**src/rtl/mctrl_pkg.sv**
```systemverilog
// mctrl_pkg: shared types and constants for the multi-cycle control FSM.
//   state_e    : FSM state encoding
//   opclass_e  : decoded instruction class
//   OP_*       : 6-bit opcode values of the supported instructions
//   ALUOP_*    : 3-bit ALU operation codes driven on ALUOp_o
package mctrl_pkg;

    typedef enum logic [3:0] {
        ST_IDLE,
        ST_FETCH,
        ST_DECODE,
        ST_EXEC,
        ST_WB,
        ST_ADDR,
        ST_MEM,
        ST_MEMWB,
        ST_BRANCH,
        ST_TRAP
    } state_e;

    typedef enum logic [2:0] {
        CLS_R,
        CLS_ADDI,
        CLS_LW,
        CLS_SW,
        CLS_BEQ,
        CLS_ILLEGAL
    } opclass_e;

    localparam logic [5:0] OP_RTYPE = 6'b000000;
    localparam logic [5:0] OP_ADDI  = 6'b001000;
    localparam logic [5:0] OP_LW    = 6'b100011;
    localparam logic [5:0] OP_SW    = 6'b101011;
    localparam logic [5:0] OP_BEQ   = 6'b000100;

    localparam logic [2:0] ALUOP_RTYPE = 3'b010;
    localparam logic [2:0] ALUOP_ADDI  = 3'b011;
    localparam logic [2:0] ALUOP_BEQ   = 3'b001;
    localparam logic [2:0] ALUOP_ADD   = 3'b000;

endpackage

```
**src/rtl/multicycle_ctrl_opclass.sv**
```systemverilog
// mctrl_opclass: combinational opcode classifier.
//   op_i  [5:0] in  : opcode field of the IR
//   cls_o [2:0] out : opclass_e value (R, ADDI, LW, SW, BEQ, ILLEGAL)
module mctrl_opclass
    import mctrl_pkg::*;
(
    input  logic [5:0] op_i,
    output logic [2:0] cls_o
);

    always_comb begin
        // NOTE: default assignment first so every path drives cls_o and no latch is inferred.
        cls_o = CLS_ILLEGAL;
        unique case (op_i)
            OP_RTYPE: cls_o = CLS_R;
            OP_ADDI:  cls_o = CLS_ADDI;
            OP_LW:    cls_o = CLS_LW;
            OP_SW:    cls_o = CLS_SW;
            OP_BEQ:   cls_o = CLS_BEQ;
            default:  cls_o = CLS_ILLEGAL;
        endcase
    end

endmodule

```
**src/rtl/multicycle_ctrl.sv**
```systemverilog
// multicycle_ctrl: multi-cycle control FSM for the MIPS-subset CPU
// (R-type, addi, lw, sw, beq; any other opcode traps until reset).
//
// Ports:
//   clk_i, rst_i (async, active-low)
//   instr_op_i[5:0]  IR opcode, sampled in DECODE
//   zero_i           ALU zero flag, used in BRANCH
//   imem_ack_i       instruction fetch done
//   dmem_ack_i       data access done
//   imem_req_o, dmem_read_o, dmem_write_o   memory requests
//   IRWrite_o, PCWrite_o, PCSrc_o           IR/PC controls
//   RegWrite_o, RegDst_o, ALUSrc_o, MemtoReg_o, ALUOp_o[2:0]  datapath controls
//   trap_o           illegal opcode seen (sticky until reset)
//   retired_cnt_o[31:0]  retired-instruction counter, only with MCTRL_PERF_EN
//
// Build option: define MCTRL_PERF_EN to add retired_cnt_o.
module multicycle_ctrl
    import mctrl_pkg::*;
(
    input  logic       clk_i,
    input  logic       rst_i,
    input  logic [5:0] instr_op_i,
    input  logic       zero_i,
    input  logic       imem_ack_i,
    input  logic       dmem_ack_i,
    output logic       imem_req_o,
    output logic       dmem_read_o,
    output logic       dmem_write_o,
    output logic       IRWrite_o,
    output logic       PCWrite_o,
    output logic       PCSrc_o,
    output logic       RegWrite_o,
    output logic       RegDst_o,
    output logic       ALUSrc_o,
    output logic       MemtoReg_o,
    output logic [2:0] ALUOp_o,
    output logic       trap_o
`ifdef MCTRL_PERF_EN
    ,
    output logic [31:0] retired_cnt_o
`endif
);

    state_e     state_q;
    opclass_e   class_q;
    logic [2:0] dec_cls;

    mctrl_opclass u_opclass (
        .op_i  (instr_op_i),
        .cls_o (dec_cls)
    );

    // NOTE: sequential state uses non-blocking assignments so every register
    // updates from the pre-edge values, independent of statement order.
    always_ff @(posedge clk_i or negedge rst_i) begin
        if (!rst_i) begin
            state_q <= ST_IDLE;
            class_q <= CLS_ILLEGAL;
        end else begin
            unique case (state_q)
                ST_IDLE:   state_q <= ST_FETCH;
                ST_FETCH:  if (imem_ack_i) state_q <= ST_DECODE;
                ST_DECODE: begin
                    class_q <= opclass_e'(dec_cls);
                    unique case (opclass_e'(dec_cls))
                        CLS_R, CLS_ADDI: state_q <= ST_EXEC;
                        CLS_LW, CLS_SW:  state_q <= ST_ADDR;
                        CLS_BEQ:         state_q <= ST_BRANCH;
                        default:         state_q <= ST_TRAP;
                    endcase
                end
                ST_EXEC:   state_q <= ST_WB;
                ST_WB:     state_q <= ST_FETCH;
                ST_ADDR:   state_q <= ST_MEM;
                ST_MEM: begin
                    if (dmem_ack_i)
                        state_q <= (class_q == CLS_LW) ? ST_MEMWB : ST_FETCH;
                end
                ST_MEMWB:  state_q <= ST_FETCH;
                ST_BRANCH: state_q <= ST_FETCH;
                ST_TRAP:   state_q <= ST_TRAP;
                default:   state_q <= ST_IDLE;
            endcase
        end
    end

    // Outputs are decoded from the registered state and class. The ack- and
    // zero-qualified strobes must follow the input in the same cycle, and the
    // async reset must kill requests immediately, so this stays combinational.
    always_comb begin
        imem_req_o   = 1'b0;
        dmem_read_o  = 1'b0;
        dmem_write_o = 1'b0;
        IRWrite_o    = 1'b0;
        PCWrite_o    = 1'b0;
        PCSrc_o      = 1'b0;
        RegWrite_o   = 1'b0;
        RegDst_o     = 1'b0;
        ALUSrc_o     = 1'b0;
        MemtoReg_o   = 1'b0;
        ALUOp_o      = ALUOP_ADD;
        trap_o       = 1'b0;
        unique case (state_q)
            ST_FETCH: begin
                imem_req_o = 1'b1;
                IRWrite_o  = imem_ack_i;
                PCWrite_o  = imem_ack_i;   // PCSrc_o stays 0: PC+4
            end
            ST_EXEC, ST_WB: begin
                if (class_q == CLS_R) begin
                    ALUOp_o  = ALUOP_RTYPE;
                    ALUSrc_o = 1'b0;
                end else begin
                    ALUOp_o  = ALUOP_ADDI;
                    ALUSrc_o = 1'b1;
                end
                if (state_q == ST_WB) begin
                    RegWrite_o = 1'b1;
                    RegDst_o   = (class_q == CLS_R);
                end
            end
            ST_ADDR: begin
                ALUOp_o  = ALUOP_ADD;
                ALUSrc_o = 1'b1;
            end
            ST_MEM: begin
                ALUOp_o      = ALUOP_ADD;
                ALUSrc_o     = 1'b1;
                dmem_read_o  = (class_q == CLS_LW);
                dmem_write_o = (class_q == CLS_SW);
            end
            ST_MEMWB: begin
                RegWrite_o = 1'b1;
                MemtoReg_o = 1'b1;
            end
            ST_BRANCH: begin
                ALUOp_o   = ALUOP_BEQ;
                PCSrc_o   = 1'b1;
                PCWrite_o = zero_i;
            end
            ST_TRAP:  trap_o = 1'b1;
            default: ;
        endcase
    end

`ifdef MCTRL_PERF_EN
    logic        retire;
    logic [31:0] retired_d;
    logic [31:0] retired_q;

    // One pulse per completed instruction: the cycle leaving its last state.
    assign retire = (state_q == ST_WB) || (state_q == ST_MEMWB) ||
                    (state_q == ST_BRANCH) ||
                    ((state_q == ST_MEM) && dmem_ack_i && (class_q == CLS_SW));

    assign retired_d = retire ? retired_q + 32'd1 : retired_q;  // wraps naturally

    always_ff @(posedge clk_i or negedge rst_i) begin
        if (!rst_i) retired_q <= '0;
        else        retired_q <= retired_d;
    end

    assign retired_cnt_o = retired_q;
`endif

endmodule
```
**config.mk**
```make
export PLATFORM = ihp-sg13g2
export DESIGN_NAME = multicycle_ctrl
export DESIGN_NICKNAME = d
export VERILOG_FILES = /design/src/rtl/mctrl_pkg.sv /design/src/rtl/multicycle_ctrl_opclass.sv /design/src/rtl/multicycle_ctrl.sv
export SDC_FILE = /design/constraint.sdc
export NUM_CORES = 1
export LEC_CHECK = 0
export ABC_CLOCK_PERIOD_IN_PS = 1400
export BUFFER_PORTS_ARGS = -buffer_cell sg13g2_buf_2
export CORE_AREA = 20 20 83 86
export CTS_CLUSTER_DIAMETER = 100
export DETAILED_ROUTE_END_ITERATION = 16
export DIE_AREA = 0 0 103 106
export SYNTH_ARGS = -nofsm -noshare
export SYNTH_HDL_FRONTEND = slang
export SYNTH_SLANG_ARGS = --single-unit
```
**constraint.sdc**
```tcl
create_clock -name clk_i -period 1.4 [get_ports clk_i]
set_clock_uncertainty 0.1 [all_clocks]
set_input_delay 0.07 -clock clk_i [delete_from_list [all_inputs] [get_ports clk_i]]
set_output_delay 0.07 -clock clk_i [all_outputs]
set_load 0.03 [all_outputs]
```
---- Word-level counts from Yosys, hierarchy flattened ----
Index checks and enable logic that the tools add are counted.
storage, ports and cells
  register bits after elaboration ......... 7
  bits in latches ......................... 0
  memory bits (writable) .................. 0
  bits in read-only memories .............. 0
  input bits .............................. 11
  memories ................................ 0
cells by class
  $add $sub $neg .......................... 0
  multipliers ............................. 0
  div/mod/pow operators ................... 0
  $lt $le $gt $ge ......................... 0
  eq/ne operators ......................... 21
  shifts and indexed selects .............. 0
  muxes and demuxes ....................... 22
  bitwise logic cells ..................... 0
  reduce and logical (&&, ||, !) cells .... 10
operators with widths
  operator            count
  $pmux 4 s7          1
  $eq 4x3->1 const B  4
  $pmux 3 s5          1
  $eq 3x2->1 const B  4
  $eq 6x6->1 const B  2
  $mux 1              12
  $pmux 4 s3          1
  $eq 4x2->1 const B  2
  $eq 4x4->1 const B  2
  $mux 4              2
  $reduce_or 2->1     4
  $eq 6x3->1 const B  1
  $eq 6x4->1 const B  1
  $logic_not 3->1     2
  $logic_not 6->1     1
  $pmux 1 s2          3
  $eq 4x1->1 const B  1
  $logic_not 4->1     1
  $ne 2x2->1 const B  2
  $pmux 2 s2          1
  $reduce_or 4->1     1
  $eq 3x1->1 const B  1
  $eq 3x3->1 const B  1
  $mux 3              1
  $reduce_and 2->1    1

---- Depth between registers and ports, before layout ----
Gate-level depths: netlist of the first run.
  depth in word-level cells ............... 6
  depth in mapped cells ................... 5
  depth with buffers taken out ............ 4

---- Hierarchy ----
From an unflattened synthesis of the first run, not the netlist that was laid out.
second synthesis, totals
  cells, all modules ...................... 78
  area, all modules ....................... 1112.1 um^2
by module, submodules not included
  module           instances  cells each  area an instance (um^2)
  multicycle_ctrl  1          70          1030.5
  mctrl_opclass    1          8           81.6

---- Least setup slack after synthesis of the first run ----
Ideal clock, no wire load.
  path type ............................... register to output
  start point ............................. reg state_q[1]
  end point ............................... out PCWrite_o
  arrival ................................. 1.109 ns
  required time ........................... 1.230 ns
  path slack .............................. 0.121 ns
  cell stages (with the launch flop) ...... 6
  buffers on the path ..................... 1
  cell sequence ........................... dfrbpq_1 buf_4 nand2b_1 nor3_1 a22oi_1 inv_1
on the way
  word-level cells in the longest chain between the ends .. 2
  elaborated cells between the ends (all ways) .. 3
  those cells by class .................... eq/ne (2); mux (1)
RTL lines
  item                                             line                    source
  from (decl)                                      multicycle_ctrl.sv:44   state_e state_q;
  from (signal assigned)                           multicycle_ctrl.sv:77   state_q <= (class_q == CLS_LW) ? ST_MEMWB : ST_FETCH;
  $eq 4x4->1 / $eq 4x1->1 (equally long branches)  multicycle_ctrl.sv:103  unique case (state_q)
  $pmux 1 s2 *                                     multicycle_ctrl.sv:103
  to (decl)                                        multicycle_ctrl.sv:30   output logic PCWrite_o,
Every way passes the cells marked *; elsewhere a longest branch is shown, timed or not.

---- Worst setup path in the final report of the first run ----
  start point ............................. reg state_q[1]
  end point ............................... out ALUOp_o[0]
on the way
  word-level cells in the longest chain between the ends .. 3
  elaborated cells between the ends (all ways) .. 5
  those cells by class .................... eq/ne (3); mux (1); reduce/logical (1)
RTL lines
  item                                             line                    source
  $eq 4x3->1 / $eq 4x2->1 (equally long branches)  multicycle_ctrl.sv:103
  $reduce_or 2->1                                  multicycle_ctrl.sv:103
  $pmux 2 s2 *                                     multicycle_ctrl.sv:103
  to (decl)                                        multicycle_ctrl.sv:36   output logic [2:0] ALUOp_o,
Marked as above.

==> results.json, run 1 <==
{
  "synthesis.instances": 83,
  "design.final.nets": 121,
  "clock-sinks": 7,
  "post_route_cells_drive_above_1_share_pct": 27.52,
  "grt_first_pass_wirelength_um": 3952,
  "timing.critical_path.max_delay_family": "flip-flops",
  "cts_made_buffers": 3,
  "hold_viol": 0,
  "vdd_drop_max_mv": 4.592,
  "seq_area_frac_synth_pct": 31.77,
  "regToRegSetupSlack_ps": 250,
  "core_area_mm2": 0.003774,
  "period_needed_ps": 1283,
  "drv_fanout": 0,
  "h-tree-depth": 1,
  "num_antenna_cells": 0,
  "crit_top_cell": "buf_2",
  "numPlacedInstances": 105,
  "stdcell_count": 109,
  "detail_route.iter0.violations": 25,
  "dpl_cell_area_mm2": 0.001254,
  "dr_total_vias": 614,
  "effective_utilization_at_floorplan_pct": 28.61,
  "cts.repair.resized": 0,
  "worst_r2r_path_depth": 4,
  "netlist-cell-type-count": 26,
  "worstSkewPairLatency_ps": 150,
  "seq_power_share_pct": 40.4,
  "synth_largest_type_area_fraction_pct": 31.77,
  "first_global_vias": 601,
  "path_cells": "buf_2 -> nand2b_1 -> mux2_1 -> nor2_1 -> a21o_1 -> buf_2",
  "powerDensity_mw_per_mm2": 827.4,
  "num_tap_cells": 0,
  "drt_total_wl_um": 2550,
  "rsz_0062_raised_after_global_routing": "no",
  "worstHoldPathCells": 4,
  "result_of_the_run": "complete, no violations",
  "synth.ff_latch_count": 7,
  "timing.critical_path.required_ps": 1230,
  "die_width_um": 103,
  "root_buffer": "buf_2",
  "place.gp.congestion": 0.5391,
  "yosysTopAreaCell": "dfrbpq_1",
  "io-pin-count": 25,
  "worst_setup_path_end_kind": "primary output",
  "post-cts-setup-buffer-count": 0,
  "port_buffers": 23,
  "synthToLayoutAreaGrowth_pct": 20.00,
  "synth.avg_cell_area_um2": 13.01,
  "critical_path.max_stage_delay_ps": 270,
  "crit_slowest_cell": "dfrbpq_1",
  "commonest_non_fill_non_tap_cells_in_the_layout": "27 x buf_2, 11 x nor2_1, 9 x nand2b_1",
  "power_report.internal_total_w": 0.0006400,
  "period_share_pct": 91.62,
  "postCtsHoldBufs": 0,
  "cp_num_buf_inv": 2,
  "final-setup-viol-count": 0,
  "tritoncts": "done",
  "vias_per_cell": 5.633,
  "design.die.area_mm2": 0.01092,
  "path_max_fanout": 8,
  "dp_hpwl_um": 2152,
  "r2r-start": "state_q[1]",
  "number_of_antenna_violations_at_the_first_check_in_global_routing": 0,
  "timing.slew.headroom_pct": 91.46,
  "largest_net_degree_at_the_start_of_global_routing": 9,
  "grt.total_usage_pct": 3.323,
  "worstSetupPathType": "register to primary output",
  "sw_frac_of_total_pct": 40.28,
  "ant_nets": 0,
  "floorplan.rows": 16,
  "synth.net_count": 94,
  "cts_buffer_depth": 2,
  "filler_cell_count": 275,
  "postLayoutCellArea_mm2": 0.001295,
  "max_clock_freq_ghz": 0.7796,
  "power.combinational.fraction_pct": 51.5,
  "hold-path-endpoint": "class_q[0]",
  "synthTopCellsByArea": "dfrbpq_1 32%, nand2b_1 7.6%, nor2_1 7.4%",
  "synth_area_mm2": 0.001080,
  "tightest_slew_ps": 214.3,
  "power_switching_w": 0.0004318,
  "remaining_drc_errors": 0,
  "power_leakage_nw": 155.5,
  "timing.final.max_slew_violations": 0,
  "power.clock.fraction_pct": 8.1,
  "layout_commonest_cell": "buf_2",
  "cts.clk_slew.worst_paths_ps": 40,
  "setup_total_negative_slack_ps": 0,
  "timing.rr.end": "state_q[1]",
  "holdCritStartpoint": "instr_op_i[3]",
  "worstHoldPathType": "primary input to register",
  "drt-wirelength-per-cell_um": 23.39,
  "design_power_total_w": 0.001072,
  "type_of_element_launching_the_critical_path": "register",
  "global_route.overflow_total": 0,
  "crit_arrival_ps": 1110,
  "detail_route.first_pass.iterations": 3,
  "die-height_um": 106,
  "yosysWarningCount": 1,
  "max_capacitance_violation_count": 0
}
-- registers in the layout, indices dropped and copies added (netlist names) --
register / flops
class_q: 3
state_q: 4
-- worst min-delay path: cells and delay by family --
family	cells	cell delay (ps)
and+or+nand+nor	2	80
AOI/OAI and AO/OA	1	50
buffers and inverters	1	50
-- cells in the mapped netlist, drive strengths merged --
cell type,n
a221oi,1
nand2b,9
nor4,4
or3,1
mux2,3
and2,3
o21ai,7
nor2b,1
nand3,3
nor2,11
nand2,6
tielo,1
nand3b,2
or2,2
buf,5
inv,4
a21oi,4
a21o,1
a22oi,2
nor3,6
dfrbpq,7
-- how the worst max path moves through the flow --
stage | depth (start not counted) | from | to | slack, ps
2_1_floorplan | 5 | state_q[1] | PCWrite_o | 120
3_3_place_gp | 5 | state_q[1] | ALUSrc_o | 280
3_5_place_dp | 6 | state_q[1] | ALUOp_o[0] | 260
4_1_cts | 6 | state_q[1] | ALUOp_o[0] | 80
5_1_grt | 6 | state_q[1] | ALUOp_o[0] | 20
6_report | 6 | state_q[1] | ALUOp_o[0] | 120
-- power groups by stage --
stage               logic [W]  clock network (W)  registers (W)
floorplan            0.000436                  0       0.000405
global placement     0.000545                  0       0.000431
detailed placement   0.000548                  0       0.000435
CTS                  0.000551          0.0000877       0.000431
global route         0.000606          0.0000969       0.000437
finish               0.000552          0.0000866       0.000433
-- through the flow --
step / util (%) / setup WS [ps] / hold WS (ps)
after floorplan: - / 120.7 / 67.01
after global placement: 33.22 / 281.5 / 199.5
after detailed placement: 33.22 / 256.6 / 193.2
after CTS: 34.09 / 84.00 / 40.43
after global routing: 34.33 / 16.39 / 32.34
final: 34.33 / 117.4 / 43.19
-- area by class of cell --
type                    count  area [um2]  area share (%)
flip-flops and latches      7       342.9           26.47
inverters                   4       21.77           1.681
tie cells                   1       7.258          0.5602
multi-input cells          66       651.4           50.28
clock inverters             1       5.443          0.4202
clock buffers               3       27.22           2.101
repair buffers             27       239.5           18.49
-- logic make-up (layout without fill, tap and decap cells) --
| family | after synthesis | in the layout | synth area share [%] |
|---|---|---|---|
| compound gates | 15 | 15 | 13.78 |
| buf+inv | 9 | 35 | 7.900 |
| flops | 7 | 7 | 31.77 |
| mux | 3 | 3 | 5.042 |
| other cells | 1 | 1 | 0.6723 |
| simple gates | 48 | 48 | 40.84 |
-- routing by layer --
metal	global-route usage (%)	wire [um]	share of wire [%]	vias to the layer above
Metal5	0	0	0	-
Metal4	0	13	0.51	0
Metal3	4.016	904	35	6
Metal2	10.25	1633	64	268
Metal1	-	-	-	340
Power figures use the tool's default switching activity.
==> inputs of run 2 (changes only) <==
Settings changed: PLACE_DENSITY from default to 0.54.
==> run 2 against run 1 <==
Net effect: worst hold slack about the same; critical endpoint is now PCWrite_o; combinational power rose by 2%; count of clock-buffer cells in the layout unchanged; register-to-register slack better by 40 ps; via count up 2.8%; total power rose by 0.50%; cell count rose by 0.92%; first-iteration DRC count grew 76%; setup slack gained 12 ps; wire length up 0.39%.
==> results.json, run 2 (same netlist as run 1, synthesis figures left out) <==
{
  "num_antenna_cells": 0,
  "grt.total_usage_pct": 3.622,
  "worstHoldPathType": "primary input to register",
  "setup_total_negative_slack_ps": 0,
  "path_max_fanout": 7,
  "timing.slew.headroom_pct": 91.38,
  "crit_arrival_ps": 1100,
  "ant_nets": 0,
  "post_route_cells_drive_above_1_share_pct": 27.27,
  "detail_route.iter0.violations": 44,
  "vias_per_cell": 5.736,
  "effective_utilization_at_floorplan_pct": 28.61,
  "max_clock_freq_ghz": 0.7867,
  "place.gp.congestion": 0.5360,
  "layout_commonest_cell": "buf_2",
  "detail_route.first_pass.iterations": 4,
  "dr_total_vias": 631,
  "tightest_slew_ps": 216.2,
  "dp_hpwl_um": 2217,
  "synthToLayoutAreaGrowth_pct": 20.50,
  "cts.clk_slew.worst_paths_ps": 40,
  "drv_fanout": 0,
  "largestRegisters": "state_q (4), class_q (3)",
  "metal2_length_um": 1444,
  "final-setup-viol-count": 0,
  "metal4_length_um": 18,
  "period_share_pct": 90.80,
  "commonest_non_fill_non_tap_cells_in_the_layout": "27 x buf_2, 11 x nor2_1, 8 x nand2b_1",
  "worstSkewPairLatency_ps": 150,
  "largest_net_degree_at_the_start_of_global_routing": 9,
  "wl_metal3_um": 1097,
  "grt_first_pass_wirelength_um": 4269,
  "io-pin-count": 25,
  "drt_total_wl_um": 2560,
  "post-cts-setup-buffer-count": 0,
  "worstSetupPathType": "register to primary output",
  "type_of_element_launching_the_critical_path": "register",
  "global_route.overflow_total": 0,
  "h-tree-depth": 1,
  "power_leakage_nw": 157.2,
  "vdd_drop_max_mv": 6.406,
  "largest_register": "state_q",
  "hold_viol": 0,
  "design.final.nets": 122,
  "die_width_um": 103,
  "clock-sinks": 7,
  "period_needed_ps": 1271,
  "cts_buffer_depth": 2,
  "root_buffer": "buf_2",
  "die-height_um": 106,
  "timing.critical_path.required_ps": 1230,
  "tritoncts": "done",
  "num_tap_cells": 0,
  "timing.final.max_slew_violations": 0,
  "design.die.area_mm2": 0.01092,
  "remaining_drc_errors": 0,
  "fin_util_pct": 34.47,
  "core_area_mm2": 0.003774,
  "rsz_0062_raised_after_global_routing": "no",
  "number_of_antenna_violations_at_the_first_check_in_global_routing": 0,
  "design_power_total_w": 0.001077,
  "powerDensity_mw_per_mm2": 828.1,
  "port_buffers": 23,
  "worst_setup_path_end_kind": "primary output",
  "floorplan.rows": 16,
  "result_of_the_run": "complete, no violations",
  "drt-wirelength-per-cell_um": 23.27,
  "max_capacitance_violation_count": 0,
  "first_global_vias": 663,
  "cts_made_buffers": 3,
  "largest_register_ff_count": 4
}
[run 2: cell count changes in the layout (fill, tap and decap cells not counted)]
cell	previous run	this run
buf_1	3	4
nand2b_1	9	8
nand2b_2	0	1
nor3_1	4	5
nor3_2	2	1
[run 2: path summary, 6_finish.rpt]
path,from,to,slack (ps),cells after the start
worst min-delay path,instr_op_i[3],class_q[0],40,4
worst min register to register,class_q[0],class_q[0],220,2
min in group asynchronous,rst_i,class_q[0],60,1
worst max register to register,state_q[1],state_q[1],290,6
worst max-delay path,state_q[3],PCWrite_o,130,6
max in group asynchronous,rst_i,state_q[3],1120,1
[run 2: layout make-up]
| type | instances | area (um2) |
|---|---|---|
| clock buffers | 3 | 27.22 |
| fillers | 266 | 2473 |
| multi-input cells | 66 | 649.6 |
| clock inverters | 1 | 5.443 |
| repair buffers | 28 | 246.8 |
| flip-flops and latches | 7 | 342.9 |
| inverters | 4 | 21.77 |
| tie cells | 1 | 7.258 |
[run 2: critical path, stage by stage (launching register included)]
cell	delay, ps
dfrbpq_1	250
buf_1	150
nand2b_1	100
nor3_1	200
a22oi_1	100
inv_1	40
buf_2	110
[run 2: per-stage QoR]
stage,worst slack (ps),hold slack (ps),instances,instance area [um2]
floorplan,120.7,67.01,83,1080
global placement,271.4,198.9,106,1261
detailed placement,279.7,200.8,106,1261
CTS,107.5,45.34,110,1294
global route,19.79,49.17,110,1301
finish,128.9,43.40,110,1301
[run 2: metal layers]
metal | up-vias | track usage [%] | share of wire (%)
Metal1 | 344 | - | -
Metal4 | 0 | 0 | 0.70
Metal5 | - | 0 | 0
Metal2 | 277 | 9.885 | 56
Metal3 | 10 | 5.300 | 43
[run 2: repair_timing]
action,CTS,global route
gates resized for setup,0,2
endpoints found under the setup margin,0,1
hold buffers,0,0
[run 2: power breakdown]
| part | internal [W] | switching [W] |
|---|---|---|
| clock network | 0.0000444 | 0.0000437 |
| registers | 0.000376 | 0.0000513 |
| logic | 0.000224 | 0.000337 |
| total | 0.000645 | 0.000432 |
==> inputs of run 3 (changes only) <==
Settings changed: RECOVER_POWER from default to 50, SKIP_LAST_GASP from default to 1.
==> run 3 against run 2 <==
Net effect: core utilization is 0.24 points lower; highest routed layer unchanged; worst hold slack about the same; count of clock-buffer cells in the layout unchanged; register-to-register slack about the same; sequential power about the same; clock power about the same; largest power group unchanged; critical endpoint unchanged; final area fell by 0.70%; critical path depth did not move; non-clock buffer count stayed put; cell count did not move.
==> results.json, run 3 (same netlist as run 1, synthesis figures left out) <==
{
  "result_of_the_run": "complete, no violations",
  "hold-path-endpoint": "class_q[0]",
  "powerDensity_mw_per_mm2": 832.8,
  "timing.rr.end": "state_q[1]",
  "detail_route.iter0.violations": 40,
  "metal2_length_um": 1450,
  "max_clock_freq_ghz": 0.7832,
  "grt_first_pass_wirelength_um": 4269,
  "tritoncts": "done",
  "ant_nets": 0,
  "tightest_slew_ps": 220.9,
  "postLayoutSetupSlackWorst_ps": 123.3,
  "period_share_pct": 91.20,
  "detail_route.first_pass.iterations": 4,
  "io-pin-count": 25,
  "worstHoldPathType": "primary input to register",
  "postLayoutCellArea_mm2": 0.001292,
  "path_cells": "buf_1 -> nand2b_1 -> nor3_1 -> a22oi_1 -> inv_1 -> buf_2",
  "largest_register": "state_q",
  "largestRegisters": "state_q (4), class_q (3)",
  "power_leakage_nw": 156.8,
  "timing.critical_path.required_ps": 1230,
  "core_area_mm2": 0.003774,
  "first_element_of_the_critical_path": "state_q[3]",
  "worst_r2r_path_depth": 6,
  "worstSkewPairLatency_ps": 150,
  "cp.depth": 6,
  "layout_commonest_cell": "buf_2",
  "r2r-start": "state_q[1]",
  "critical_path.max_stage_delay_ps": 250,
  "first_global_vias": 663,
  "number_of_antenna_violations_at_the_first_check_in_global_routing": 0,
  "port_buffers": 23,
  "largest_net_degree_at_the_start_of_global_routing": 9,
  "cp_num_buf_inv": 3,
  "h-tree-depth": 1,
  "minimum_setup_slack_after_placement_ps": 279.7,
  "grt.total_usage_pct": 3.622,
  "cts.clk_slew.worst_paths_ps": 40,
  "commonest_non_fill_non_tap_cells_in_the_layout": "22 x buf_2, 11 x nor2_1, 9 x buf_1",
  "num_tap_cells": 0,
  "num_antenna_cells": 0,
  "die_width_um": 103,
  "fin_util_pct": 34.23,
  "post_route_cells_drive_above_1_share_pct": 22.73,
  "setup_total_negative_slack_ps": 0,
  "holdCritStartpoint": "instr_op_i[3]",
  "max_capacitance_violation_count": 0,
  "timing.critical_path.max_delay_family": "simple AND/OR/NAND/NOR gates",
  "vdd_drop_max_mv": 6.445,
  "drv_fanout": 0,
  "worst_setup_path_end_kind": "primary output",
  "crit_arrival_ps": 1110,
  "global_route.overflow_total": 0,
  "clock-sinks": 7,
  "dr_total_vias": 631,
  "cts_made_buffers": 3,
  "largest_register_ff_count": 4,
  "worstHoldPathCells": 4,
  "synthToLayoutAreaGrowth_pct": 19.66,
  "crit_slowest_cell": "dfrbpq_1",
  "worstSetupPathType": "register to primary output",
  "path_max_fanout": 7,
  "design.final.nets": 122,
  "floorplan.rows": 16,
  "dp_hpwl_um": 2217,
  "place.gp.congestion": 0.5360,
  "final-setup-viol-count": 0,
  "effective_utilization_at_floorplan_pct": 28.61,
  "postCtsHoldBufs": 0,
  "period_needed_ps": 1277,
  "metal4_length_um": 12,
  "drt_total_wl_um": 2574,
  "wl_metal3_um": 1112,
  "regToRegSetupSlack_ps": 280,
  "die-height_um": 106,
  "drt-wirelength-per-cell_um": 23.40,
  "vias_per_cell": 5.736,
  "hold_viol": 0,
  "root_buffer": "buf_2",
  "filler_cell_count": 269,
  "timing.final.max_slew_violations": 0,
  "timing.slew.headroom_pct": 91.19,
  "design.die.area_mm2": 0.01092,
  "cts_buffer_depth": 2,
  "remaining_drc_errors": 0,
  "dpl_cell_area_mm2": 0.001261,
  "hold_slack_ps": 43.40,
  "type_of_element_launching_the_critical_path": "register",
  "rsz_0062_raised_after_global_routing": "no"
}
run 3: final cells by class:
cell class	instances	area [um2]	share of cell area [%]
timing repair buffer	28	237.7	18.40
clock inverter	1	5.443	0.4213
inverter	4	21.77	1.685
multi-input combinational	66	649.6	50.28
clock buffer	3	27.22	2.107
sequential	7	342.9	26.55
tie	1	7.258	0.5618
run 3: worst max-delay path by stage:
stage / to / slack (ps)
detailed placement: ALUOp_o[0] / 280
finish: PCWrite_o / 120
global placement: ALUOp_o[0] / 270
floorplan: PCWrite_o / 120
global route: PCWrite_o / 20
CTS: ALUOp_o[0] / 110
run 3: metal layers:
layer / track usage [%] / part of all wire, % / vias to the layer above
Metal2: 9.885 / 56 / 283
Metal4: 0 / 0.47 / 0
Metal3: 5.300 / 43 / 4
Metal1: - / - / 344
Metal5: 0 / 0 / -
run 3: worst min-delay path, delay by kind of cell:
family / cells / cell delay (ps)
AO/OA/AOI/OAI: 1 / 50
buffers and inverters: 1 / 50
AND/OR/NAND/NOR: 2 / 80
run 3: report_power, final:
part / internal [W] / switching [W] / total, W
clock: 0.0000444 / 0.0000437 / 0.0000882
sequential: 0.000376 / 0.0000519 / 0.000428
combinational: 0.000221 / 0.000339 / 0.000560
run 3: per-stage QoR:
step                power [W]  cells
floorplan           0.0008403     83
global placement    0.0009896    106
detailed placement  0.0009871    106
CTS                  0.001075    110
global route         0.001160    110
finish               0.001076    110
run 3: what timing repair did:
action                                  in CTS  in global routing
endpoints found under the setup margin       0                  1
setup buffers                                0                  0
resized for setup                            0                  2
